## src/rtl/lifo_stack_pkg.sv

```systemverilog
// Shared definitions for the LIFO stack: width helper and the control opcode encoding.
package lifo_pkg;

    // Opcode is {pop, push_eff}, so the encoding falls straight out of the request bits.
    localparam logic [1:0] OP_NOP  = 2'b00;
    localparam logic [1:0] OP_PUSH = 2'b01;
    localparam logic [1:0] OP_POP  = 2'b10;
    localparam logic [1:0] OP_REPL = 2'b11;

    function automatic int clog2(input int n);
        int r;
        r = 0;
        while ((1 << r) < n) r++;
        return r;
    endfunction

endpackage

```

## src/rtl/lifo_stack_if.sv

```systemverilog
// Request/status bundle between a stack user (master) and the LIFO (slave).
interface lifo_stack_if
    import lifo_pkg::*;
#(
    parameter int WIDTH = 32,
    parameter int DEPTH = 10
);
    localparam int CW = clog2(DEPTH + 1);

    logic [WIDTH-1:0] dado;
    logic             push;
    logic             pop;
    logic             clr_err;
    logic [WIDTH-1:0] saida;
    logic [CW-1:0]    count;
    logic             full;
    logic             empty;
    logic             ovrflw;
    logic             undrflw;

    modport master (
        output dado, push, pop, clr_err,
        input  saida, count, full, empty, ovrflw, undrflw
    );

    modport slave (
        input  dado, push, pop, clr_err,
        output saida, count, full, empty, ovrflw, undrflw
    );
endinterface

```

## src/rtl/lifo_stack_mem.sv

```systemverilog
// WIDTH x DEPTH register array: one synchronous write port, one asynchronous read port.
module lifo_stack_mem #(
    parameter int WIDTH = 32,
    parameter int DEPTH = 10,
    parameter int AW    = 4
) (
    input  logic             clk,
    input  logic             we,
    input  logic [AW-1:0]    waddr,
    input  logic [WIDTH-1:0] wdata,
    input  logic [AW-1:0]    raddr,
    output logic [WIDTH-1:0] rdata
);
    logic [WIDTH-1:0] mem [DEPTH];

    // NOTE: storage has no reset; validity is tracked by the count register, so clearing it buys nothing.
    always_ff @(posedge clk) begin
        if (we) mem[waddr] <= wdata;
    end

    assign rdata = mem[raddr];
endmodule

```

## src/rtl/lifo_stack.sv

```systemverilog
// Parametrised single-clock LIFO: count register, op decode, sticky error flags and top-of-stack mux.
module lifo_stack
    import lifo_pkg::*;
#(
    parameter int WIDTH       = 32,
    parameter int DEPTH       = 10,
    parameter int IGNORE_ZERO = 0
) (
    input logic         clk,
    input logic         rst_n,
    lifo_stack_if.slave bus
);
    localparam int CW = clog2(DEPTH + 1);
    localparam int AW = clog2(DEPTH);

    logic [CW-1:0]    count_q;
    logic             ovrflw_q;
    logic             undrflw_q;
    logic             push_eff;
    logic [1:0]       op;
    logic             is_full;
    logic             is_empty;
    logic             we;
    logic [CW-1:0]    waddr;
    logic [CW-1:0]    top_idx;
    logic [WIDTH-1:0] rdata;

    assign push_eff = bus.push && !((IGNORE_ZERO != 0) && (bus.dado == '0));
    assign op       = {bus.pop, push_eff};
    assign is_full  = (count_q == CW'(DEPTH));
    assign is_empty = (count_q == '0);
    assign top_idx  = count_q - CW'(1);

    // NOTE: every signal written here gets a default first, so no latch is inferred.
    always_comb begin
        we    = 1'b0;
        waddr = count_q;
        case (op)
            OP_PUSH: we = !is_full;
            OP_REPL: begin
                we    = 1'b1;
                waddr = is_empty ? '0 : top_idx;
            end
            default: ;
        endcase
    end

    // NOTE: non-blocking assignments; the clear comes first so a same-cycle error overrides it.
    always_ff @(posedge clk) begin
        if (!rst_n) begin
            count_q   <= '0;
            ovrflw_q  <= 1'b0;
            undrflw_q <= 1'b0;
        end else begin
            if (bus.clr_err) begin
                ovrflw_q  <= 1'b0;
                undrflw_q <= 1'b0;
            end
            case (op)
                OP_PUSH: begin
                    if (is_full) ovrflw_q <= 1'b1;
                    else         count_q  <= count_q + CW'(1);
                end
                OP_POP: begin
                    if (is_empty) undrflw_q <= 1'b1;
                    else          count_q   <= top_idx;
                end
                OP_REPL: begin
                    // Replace on an empty stack degenerates to a push plus an underflow report.
                    if (is_empty) begin
                        count_q   <= CW'(1);
                        undrflw_q <= 1'b1;
                    end
                end
                default: ;
            endcase
        end
    end

    lifo_stack_mem #(
        .WIDTH (WIDTH),
        .DEPTH (DEPTH),
        .AW    (AW)
    ) u_mem (
        .clk   (clk),
        .we    (we),
        .waddr (waddr[AW-1:0]),
        .wdata (bus.dado),
        .raddr (top_idx[AW-1:0]),
        .rdata (rdata)
    );

    assign bus.saida   = is_empty ? '0 : rdata;
    assign bus.count   = count_q;
    assign bus.full    = is_full;
    assign bus.empty   = is_empty;
    assign bus.ovrflw  = ovrflw_q;
    assign bus.undrflw = undrflw_q;
endmodule

```

## src/flat_wrapper.sv

```systemverilog
// flat-port wrapper written by rule: the top's interface ports become plain ports
module lifo_stack_flat import lifo_pkg::*;
#(
    parameter int WIDTH       = 32,
    parameter int DEPTH       = 10,
    parameter int IGNORE_ZERO = 0
)
  (clk, rst_n, bus_dado, bus_push, bus_pop, bus_clr_err, bus_saida, bus_count, bus_full, bus_empty, bus_ovrflw, bus_undrflw);
  lifo_stack_if #(.WIDTH(WIDTH), .DEPTH(DEPTH)) bus_i ();
  input logic clk;
  input logic rst_n;
  input wire logic [$bits(bus_i.dado)-1:0] bus_dado;
  input wire logic [$bits(bus_i.push)-1:0] bus_push;
  input wire logic [$bits(bus_i.pop)-1:0] bus_pop;
  input wire logic [$bits(bus_i.clr_err)-1:0] bus_clr_err;
  output wire logic [$bits(bus_i.saida)-1:0] bus_saida;
  output wire logic [$bits(bus_i.count)-1:0] bus_count;
  output wire logic [$bits(bus_i.full)-1:0] bus_full;
  output wire logic [$bits(bus_i.empty)-1:0] bus_empty;
  output wire logic [$bits(bus_i.ovrflw)-1:0] bus_ovrflw;
  output wire logic [$bits(bus_i.undrflw)-1:0] bus_undrflw;
  assign bus_i.dado = bus_dado;
  assign bus_i.push = bus_push;
  assign bus_i.pop = bus_pop;
  assign bus_i.clr_err = bus_clr_err;
  assign bus_saida = bus_i.saida;
  assign bus_count = bus_i.count;
  assign bus_full = bus_i.full;
  assign bus_empty = bus_i.empty;
  assign bus_ovrflw = bus_i.ovrflw;
  assign bus_undrflw = bus_i.undrflw;
  lifo_stack #(.WIDTH(WIDTH), .DEPTH(DEPTH), .IGNORE_ZERO(IGNORE_ZERO)) u_core (.clk(clk), .rst_n(rst_n), .bus(bus_i));
endmodule
```

## config.mk

```make
export PLATFORM = ihp-sg13g2
export DESIGN_NAME = lifo_stack_flat
export DESIGN_NICKNAME = d
export VERILOG_FILES = /design/src/rtl/lifo_stack_pkg.sv /design/src/rtl/lifo_stack_if.sv /design/src/rtl/lifo_stack_mem.sv /design/src/rtl/lifo_stack.sv /design/src/flat_wrapper.sv
export SDC_FILE = /design/constraint.sdc
export NUM_CORES = 1
export LEC_CHECK = 0
export ABC_AREA = 1
export BUFFER_PORTS_ARGS = -buffer_cell sg13g2_buf_2
export CELL_PAD_IN_SITES_DETAIL_PLACEMENT = 1
export CELL_PAD_IN_SITES_GLOBAL_PLACEMENT = 2
export CORE_ASPECT_RATIO = 0.7
export CORE_MARGIN = 25
export CORE_UTILIZATION = 28
export DETAILED_ROUTE_END_ITERATION = 10
export PLACE_DENSITY_LB_ADDON = 0.1
export SETUP_SLACK_MARGIN = 0.1
export SKIP_LAST_GASP = 1
export SLEW_MARGIN = 20
export SYNTH_ARGS = -nofsm -noshare
export SYNTH_HDL_FRONTEND = slang
export SYNTH_SLANG_ARGS = --single-unit
```

## constraint.sdc

```tcl
create_clock -name clk -period 1.5 [get_ports clk]
set_input_delay 0.075 -clock clk [delete_from_list [all_inputs] [get_ports clk]]
set_output_delay 0.075 -clock clk [all_outputs]
set_load 0.02 [all_outputs]
```

==> results of run 1 <==
cells in the mapped netlist:
master    count  area share
a21oi_1      86       0.026
a22oi_1      43       0.016
buf_1        98       0.024
buf_2        74       0.022
buf_4        13      0.0063
buf_8         2      0.0016
dfrbpq_1    326        0.53
inv_1        84       0.015
mux2_1       13      0.0079
nand2_1     663        0.16
nand2_2       5      0.0018
nand2b_1     44       0.013
nand3_1     302       0.091
nand4_1       3      0.0011
nor2_1       28      0.0068
nor2_2        4      0.0015
nor2b_1      28      0.0085
nor3_1        1     0.00030
nor3_2        1     0.00054
nor4_1        1     0.00036
o21ai_1     205       0.062
tiehi         1     0.00024
xnor2_1       2     0.00097
per-layer routing:
metal,vias up,GRT usage
Metal1,8102,-
Metal5,-,0
Metal3,160,0.138
Metal2,7040,0.185
Metal4,0,0.00148
placed cells by master, fill, tap and decap left out, types with 24 or more instances in the layout:
cell           synthesis  layout
nand2b_1              44      44
a22oi_1               43      43
nand2_2                5     433
nor2_1                28      24
buf_2                 74     114
buf_4                 13      31
nor2b_1               28      27
buf_8                  2     138
dfrbpq_1             326     323
tiehi                  1     326
nand2_1              663     235
a21oi_1               86      56
buf_16                 0     173
a21oi_2                0      30
nand3_1              302     302
dlygate4sd3_1          0      34
o21ai_1              205     205
buf_1                 98     130
inv_1                 84      77
through the flow:
step | utilization | instances | TNS [ns] | hold slack, ns
floorplan | - | 2352 | 0 | 0.162
global placement | 0.342 | 2616 | -16.11 | 0.258
detailed placement | 0.342 | 2616 | -32.33 | 0.266
CTS | 0.415 | 2756 | -37.91 | 0.0263
global route | 0.439 | 2786 | -106.92 | 0.0283
finish | 0.439 | 2786 | -82.68 | 0.0851
logic make-up (layout without fill, tap and decap cells):
logic type / Yosys count / after routing / share of synthesized area
AOI/OAI and AO/OA: 334 / 334 / 0.104
buffers and inverters: 271 / 705 / 0.0692
muxes: 13 / 13 / 0.00786
and+or+nand+nor: 1080 / 1080 / 0.286
DFF: 326 / 326 / 0.532
xor gates and xnor gates: 2 / 2 / 0.000968
other: 1 / 326 / 0.000242
worst reg2reg max path, delay by kind of cell, from the launching register on:
family / cells / stage delay [ns]
simple gates: 8 / 0.77
buf+inv: 7 / 0.72
flops: 1 / 0.21
timing repair:
action,CTS,global route
hold buffers,34,0
setup buffers,48,30
hold endpoints to repair,59,0
setup endpoints to repair,358,358
resized for setup,560,331
pin swaps,131,88
power by group through the flow:
| stage | Sequential [mW] | Clock, mW | Combinational, mW |
|---|---|---|---|
| after detailed placement | 18.6 | 0 | 9.46 |
| final | 18.9 | 8.42 | 13.2 |
| after global routing | 19.2 | 8.88 | 14.4 |
| after CTS | 18.8 | 8.55 | 11.7 |
| after global placement | 18.6 | 0 | 9.32 |
| after floorplan | 18.2 | 0 | 5.19 |
worst max-delay path by stage:
stage / startpoint / end / cells past startpoint / slack (ns)
floorplan: u_core.bus.count[1] / u_core.u_mem.mem[0][10] / 12 / 0.1
global placement: u_core.bus.count[1] / u_core.u_mem.mem[0][17] / 10 / -0.14
detailed placement: u_core.bus.count[1] / u_core.u_mem.mem[0][21] / 10 / -0.22
CTS: u_core.bus.count[0] / bus_saida[9] / 10 / -0.27
global route: u_core.bus.count[0] / u_core.u_mem.mem[0][16] / 15 / -0.41
finish: u_core.bus.count[0] / u_core.u_mem.mem[0][13] / 15 / -0.34
flip-flops by register name, indices dropped and copies added (netlist names):
name and flops:
u_core.u_mem.mem 320, u_core.bus.count 4, u_core.bus.ovrflw 1, u_core.bus.undrflw 1
final cells by class:
type | count | area, um^2
Timing Repair Buffer | 563 | 11500
Sequential cell | 326 | 16000
Inverter | 84 | 503
Clock inverter | 1 | 7.26
Fill cell | 7076 | 59700
Multi-Input combinational cell | 1429 | 13700
Clock buffer | 57 | 2590
Tie cell | 326 | 2370
==> results.cfg, run 1 <==
[die]
die_y_um = 324
core-area_um2 = 106000
num_rows = 72
taps = 0
die-area_um2 = 143000
start_util = 0.282
die_w_um = 441
io_pins = 77

[routing]
drtAntennaViolNets = 0
first_iter_violations = 533
routed_via_density = 5.49
wl_um = 89900
drt-metal2-wl_um = 47100
drc = 0
via_count = 15300
wl_metal4_um = 1670
wl_per_cell_um = 32.3
dr.pass1.iters = 4
dr_wl_metal3_um = 41200
routed.top_layer = Metal4

[sta]
finalSetupViolations = 353
period_share = 1.22
worst_slack_ns = -0.336
clock.fmax_mhz = 545
tightest_slew_ns = 0.312
rsz0062_at_grt = yes
fin_skew_ns = 0.00649
fanout_violations = 0
min_period_ns = 1.84
hold_violations = 0
relSlewSlack = 0.875
slew_violations = 0

[power_and_ir_drop]
p_switching_mw = 10.8
power_density_nw_per_um2 = 870
pwr-share-clk = 0.208
swShare = 0.266
comb_power_share = 0.326
p_total_mw = 40.6
peakVddDrop_mv = 12.7
power_frac_seq = 0.466
p_int_mw = 29.8
leakage_nw = 3940

[critical_path]
r2r-start = u_core.bus.count[0]
crit_buf_inv = 7
worstPathArrival_ns = 2.00
critPathMaxStageDelay_ns = 0.23
cp_top_family = simple AND/OR/NAND/NOR gates
timing.setup.critical_path_class = reg2reg
path_cells = nor2_2, nand3_1, buf_1, buf_2, nand2_2, nor2_2, buf_1, nor3_2, buf_8, nand3_1, buf_2, buf_8, buf_16, nand2_1, nand2_1
critPathLaunchType = flop
critPathCaptureType = flop
r2r_cells = 15
cp.required_ns = 1.67
rrSetupSlack_ns = -0.34
rr_endpoint = u_core.u_mem.mem[0][13]
slowest_stage = nand3_1
cp_max_fo = 5

[worst_hold_path]
hp-start = bus_dado[20]
hold_depth = 3
hold_path_class = in2reg
holdPathEnd = u_core.u_mem.mem[1][20]

[synthesis]
avgSynthCellArea_um2 = 14.8
ys_ff_latch = 326
ys_seq_area_frac = 0.532
yosysUniqueCellTypes = 23
syn_inst = 2027
yosys_warnings = 1
syn_area_um2 = 30000

[cts]
cts-root-buf = buf_16
cts-htree-levels = 3
clock-sinks = 326
clkTransAtPathRegs_ns = 0.03
cts_tree = done
clk_latency_ns = 0.29
clockBufferDepth = 3
cts_buffers = 50

[status]
failed_checks = negative setup slack
status = finished with violations

[placed_design]
pre_cts_ws_ns = -0.217
dpl.hpwl_um = 66800
port_buffers = 76
gp_congestion = 0.488
post_dp_cell_area_um2 = 36400

[flow_run]
maxCapViolations = 0

[global_routing]
grt_pass1_vias = 16900
grt_usage = 0.0800
globalRouteOverflowTotal = 0
grt_max_degree = 9
grt_antenna_before_repair = 0
grt_first_pass_wirelength_um = 130000

[finish]
design_area_um2 = 46600
drive_above_1_share = 0.338
antenna_cells = 0
syn_to_final_growth_pct = 55.5
final_nets = 2817
No activity file was read; power rests on OpenSTA's default activity.
==> inputs of run 2 (changes only) <==
SKIP_LAST_GASP = not set   (was 1)
==> run 2 against run 1 <==
  * The run still ends with negative setup slack unresolved
  * Critical path depth unchanged
  * Via count is essentially flat
  * Combinational power barely moved
  * Sequential share of layout area down 0.051 points
  * Count of clock-buffer cells in the layout unchanged
  * Cell count hardly changed
  * Critical path type unchanged
  * Clock skew is essentially flat
==> results.cfg, run 2 (synthesis gave the netlist of run 1 again) <==
[status]
status = finished with violations
failed_checks = negative setup slack

[finish]
antenna_cells = 0
final_cell_mix = nand2_2 (435), tiehi (326), dfrbpq_1 (323)
drive_above_1_share = 0.339
stdcell_count = 2785
largest_register = u_core.u_mem.mem
layout_commonest_cell = nand2_2
largest_reg_flops = 320
fillers = 7068
syn_to_final_growth_pct = 55.7
final_nets = 2816

[sta]
rsz0062_at_grt = yes
fin_skew_ns = 0.00671
min_period_ns = 1.84
period_share = 1.23
tightest_slew_ns = 0.315
setup_tns_ns = -83.48
worst_slack_ns = -0.341
clock.fmax_mhz = 543
slew_violations = 0
hold_violations = 0
fanout_violations = 0
finalSetupViolations = 353
relSlewSlack = 0.875

[cts]
cts_tree = done
cts_buffers = 50
clk_latency_ns = 0.29
clock-sinks = 326
clockBufferDepth = 3
cts-root-buf = buf_16
cts-htree-levels = 3
clkTransAtPathRegs_ns = 0.03

[placed_design]
gp_congestion = 0.488
port_buffers = 76
dp.cells = 2616
dpl.hpwl_um = 66800

[die]
core-area_um2 = 106000
die_y_um = 324
start_util = 0.282
num_rows = 72
taps = 0
die_w_um = 441
io_pins = 77
die-area_um2 = 143000

[flow_run]
maxCapViolations = 0

[power_and_ir_drop]
power_frac_seq = 0.465
swShare = 0.266
p_switching_mw = 10.8
comb_power_share = 0.328
power_density_nw_per_um2 = 870
peakVddDrop_mv = 12.8
p_total_mw = 40.7
p_int_mw = 29.8
leakage_nw = 3940
pwr-share-clk = 0.207

[routing]
first_iter_violations = 533
dr.pass1.iters = 5
drc = 0
routed_via_density = 5.50
via_count = 15300
wl_um = 90100
drtAntennaViolNets = 0
wl_per_cell_um = 32.4

[global_routing]
grt_usage = 0.0800
grt_max_degree = 9
grt_antenna_before_repair = 0
globalRouteOverflowTotal = 0
grt_pass1_vias = 16900
grt_first_pass_wirelength_um = 130000

[critical_path]
cp_max_fo = 5
critPathLaunchType = flop
timing.setup.critical_path_class = reg2reg
critPathCaptureType = flop
cp.required_ns = 1.66
worstPathArrival_ns = 2.01

[worst_hold_path]
hold_path_class = in2reg
-- run 2: cell types whose count changed in the layout (fill, tap and decap cells not counted), sizes merged --
| cell | change |
|---|---|
| buf | -1 |
-- run 2: metrics by stage --
| step | util | hold slack [ns] | area [um^2] | worst slack [ns] |
|---|---|---|---|---|
| floorplan | - | 0.162 | 32400 | 0.0974 |
| global placement | 0.342 | 0.258 | 36400 | -0.144 |
| detailed placement | 0.342 | 0.266 | 36400 | -0.217 |
| CTS | 0.415 | 0.0263 | 44200 | -0.271 |
| global route | 0.439 | 0.0283 | 46700 | -0.406 |
| finish | 0.439 | 0.0828 | 46700 | -0.341 |
-- run 2: critical path: stages, from the launching register on --
cell and delay (ns):
dfrbpq_2 0.21, nor2_2 0.12, nand3_1 0.22, buf_1 0.13
buf_2 0.10, nand2_2 0.05, nor2_2 0.05, buf_1 0.09
nor3_2 0.11, buf_8 0.12, nand3_1 0.11, buf_2 0.13
buf_8 0.09, buf_16 0.08, nand2_1 0.04, nand2_1 0.06
-- run 2: final timing paths --
check | start | end | slack, ns | cells past startpoint
max reg2reg | u_core.bus.count[0] | u_core.u_mem.mem[0][13] | -0.34 | 15
min | bus_dado[20] | u_core.u_mem.mem[1][20] | 0.08 | 3
max | u_core.bus.count[0] | u_core.u_mem.mem[0][13] | -0.34 | 15
min reg2reg | u_core.u_mem.mem[5][24] | u_core.u_mem.mem[5][24] | 0.28 | 2
-- run 2: timing repair --
item,CTS,global route
endpoints found under the hold margin,59,0
pin swaps,131,89
resized for setup,578,320
hold buffers,34,0
setup buffers,48,29
gates cloned,0,0
setup endpoints to repair,358,358
-- run 2: cell type report --
type | count | area, um^2 | area share
clock buffer | 57 | 2590 | 0.0554
clock inverter | 1 | 7.26 | 0.000155
inverter | 84 | 503 | 0.0108
multi-input combinational | 1429 | 13700 | 0.293
sequential | 326 | 16000 | 0.342
tie | 326 | 2370 | 0.0507
timing repair buffer | 562 | 11600 | 0.248
-- run 2: routing by layer --
| metal | GRT usage | wire length [um] | up-vias |
|---|---|---|---|
| Metal5 | 0 | 0 | - |
| Metal4 | 0.00148 | 1160 | 0 |
| Metal3 | 0.138 | 41300 | 119 |
| Metal2 | 0.185 | 47700 | 7100 |
| Metal1 | - | - | 8097 |
-- run 2: power groups by stage --
| stage | Combinational, mW | Sequential [mW] | Clock (mW) |
|---|---|---|---|
| floorplan | 5.19 | 18.2 | 0 |
| global placement | 9.32 | 18.6 | 0 |
| detailed placement | 9.46 | 18.6 | 0 |
| CTS | 11.8 | 18.8 | 8.55 |
| global route | 14.5 | 19.2 | 8.88 |
| finish | 13.3 | 18.9 | 8.43 |
==> inputs of run 3 (changes only) <==
SYNTH_HIERARCHICAL = 1   (was not set)
==> run 3 against run 2 <==
  * The run still ends with negative setup slack unresolved
  * Maximum frequency rose by 1.6%
  * Setup slack better by 0.030 ns
  * First-iteration DRC count fell by 20%
  * Global-route usage is 1.3 points lower
  * Clock skew decreased by 0.00073 ns
  * Clock power down 0.5%
  * Utilization down 5.4 points
  * Count of clock-buffer cells in the layout unchanged
  * Combinational power is 8% lower
  * Wire length shrank 16%
==> results.cfg, run 3 <==
[critical_path]
timing.setup.critical_path_class = reg2out
crit_buf_inv = 6
cp_top_family = simple AND/OR/NAND/NOR gates
r2r-start = u_core/bus.count[0]
worstPathArrival_ns = 1.74
path_cells = nor2_2, xnor2_1, buf_8, buf_16, inv_16, buf_2, buf_8, nand2_1, nand3_1, nand3_1, nand3_1, nand2_2, nor2b_2, buf_8
rr_endpoint = u_core/u_mem/mem[3][6]
rrSetupSlack_ns = -0.17
critPathCaptureType = primary output
r2r_cells = 16
critPathLaunchType = flop
slowest_stage = dfrbpq_2
critPathMaxStageDelay_ns = 0.18
cp_max_fo = 8
cp.required_ns = 1.42

[global_routing]
grt_max_degree = 9
grt_antenna_before_repair = 0
grt_first_pass_wirelength_um = 115000
grt_usage = 0.0667
globalRouteOverflowTotal = 0
grt_pass1_vias = 16100

[power_and_ir_drop]
leakage_nw = 4320
power_density_nw_per_um2 = 924
peakVddDrop_mv = 27.4
p_total_mw = 39.1

[routing]
dr_wl_metal3_um = 37600
first_iter_violations = 425
wl_per_cell_um = 27.2
via_count = 14500
drt-metal2-wl_um = 38000
wl_um = 75800
routed_via_density = 5.20
drc = 0
dr.pass1.iters = 4
wl_metal4_um = 246
drtAntennaViolNets = 0

[placed_design]
pre_cts_ws_ns = -0.185
port_buffers = 76
dpl.hpwl_um = 57800
gp_congestion = 0.473

[synthesis]
yosys_warnings = 5
ys_seq_area_frac = 0.510
synth_most_common_cell = nand2_1
synth_xor_area_frac = 0.000463
synth_area_leaders = dfrbpq_1 (51%), nand2_1 (13%), o21ai_1 (10%), buf_8 (4.8%), nand3_1 (4.8%)
synth_compound_area_frac = 0.124
ys_ff_latch = 326
yosysUniqueCellTypes = 28
synth_top_flop_cell = dfrbpq_1
syn_area_um2 = 31300
yosys-top-cells-count = nand2_1 (572), o21ai_1 (356), dfrbpq_1 (326)
synth_simple_gate_area_frac = 0.238
avgSynthCellArea_um2 = 15.2
synth_largest_area_cell = dfrbpq_1
syn_inst = 2066
yosysTopAreaCellShare = 0.510
synth_comb_area_leader = simple AND/OR/NAND/NOR gates
synthMuxAreaShare = 0

[worst_hold_path]
hp-start = bus_push
holdPathEnd = u_core/bus.ovrflw
hold_depth = 4
hold_path_class = in2reg

[finish]
largest_reg_flops = 320
antenna_cells = 0
syn_to_final_growth_pct = 35.2
fillers = 7735
final_nets = 2815
drive_above_1_share = 0.186
layout_commonest_cell = nand2_1
finish.utilization = 0.385
largest_register = u_core/u_mem/mem
final_cell_mix = nand2_1 (527), o21ai_1 (356), tiehi (326)

[die]
num_rows = 73
io_pins = 77
die_y_um = 330
start_util = 0.285
taps = 0
die-area_um2 = 148000
die_w_um = 450
core-area_um2 = 110000

[sta]
fin_skew_ns = 0.00598
period_share = 1.21
worst_slack_ns = -0.311
rsz0062_at_grt = yes
finalSetupViolations = 350
clock.fmax_mhz = 552
relSlewSlack = 0.883
hold_violations = 0
fanout_violations = 0
slew_violations = 0
tightest_slew_ns = 0.292
min_period_ns = 1.81

[flow_run]
maxCapViolations = 0

[cts]
cts-root-buf = buf_16
clock-sinks = 326
cts-htree-levels = 3
clk_latency_ns = 0.29
cts_buffers = 50
clkTransAtPathRegs_ns = 0.02
clockBufferDepth = 3
cts_tree = done

[status]
status = finished with violations
failed_checks = negative setup slack
[run 3: power by group]
part           switching (mW)  internal [mW]
registers                1.21           17.2
logic                    5.98           6.34
clock network            2.86           5.52
[run 3: stage by stage]
stage	hold WS, ns	cells	area, um^2	setup TNS (ns)
floorplan	0.161	2390	33700	0
global placement	0.247	2650	36400	-8.24
detailed placement	0.248	2650	36400	-19.34
CTS	0.00280	2767	40700	-29.19
global route	0.0196	2784	42400	-87.30
finish	0.0752	2784	42400	-33.82
[run 3: cell type report]
| cell class | instances | area [um^2] | area share |
|---|---|---|---|
| Timing Repair Buffer | 471 | 8390 | 0.198 |
| Inverter | 246 | 1400 | 0.0330 |
| Sequential cell | 326 | 16000 | 0.377 |
| Clock buffer | 57 | 2590 | 0.0610 |
| Multi-Input combinational cell | 1357 | 11600 | 0.275 |
| Tie cell | 326 | 2370 | 0.0559 |
| Clock inverter | 1 | 7.26 | 0.000171 |
[run 3: worst min-delay path, delay by kind of cell]
kind	cells	cell delay [ns]
buf+inv	2	0.14
compound gates	1	0.05
simple gates	1	0.06
[run 3: cells by family after synthesis]
group                  after synthesis
AND/OR/NAND/NOR                    929
AO/OA/AOI/OAI                      427
buffers and inverters              381
flip-flops                         326
other                                2
XOR/XNOR                             1
[run 3: layer usage]
metal	track usage	vias to the layer above	share of wire
Metal5	0	-	0
Metal2	0.144	6517	0.50
Metal1	-	7929	-
Metal4	0	0	0.0032
Metal3	0.124	24	0.50
[run 3: how the worst max path moves through the flow]
stage / startpoint / end / slack (ns) / depth (start not counted)
6_report: u_core/bus.count[0] / bus_saida[13] / -0.31 / 14
2_1_floorplan: u_core/bus.count[0] / u_core/u_mem/mem[1][0] / 0.10 / 11
3_3_place_gp: u_core/bus.count[0] / bus_saida[18] / -0.16 / 13
4_1_cts: u_core/bus.count[1] / bus_saida[30] / -0.46 / 13
5_1_grt: u_core/bus.count[0] / bus_saida[30] / -0.55 / 14
3_5_place_dp: u_core/bus.count[0] / bus_saida[18] / -0.18 / 13
[run 3: what timing repair did]
item                                   4_1_cts  5_1_grt
pin swaps                                   23       46
resized for setup                          122      158
setup buffers                               25       17
endpoints found under the hold margin       71        0
setup endpoints to repair                  348      353
hold buffers                                34        0
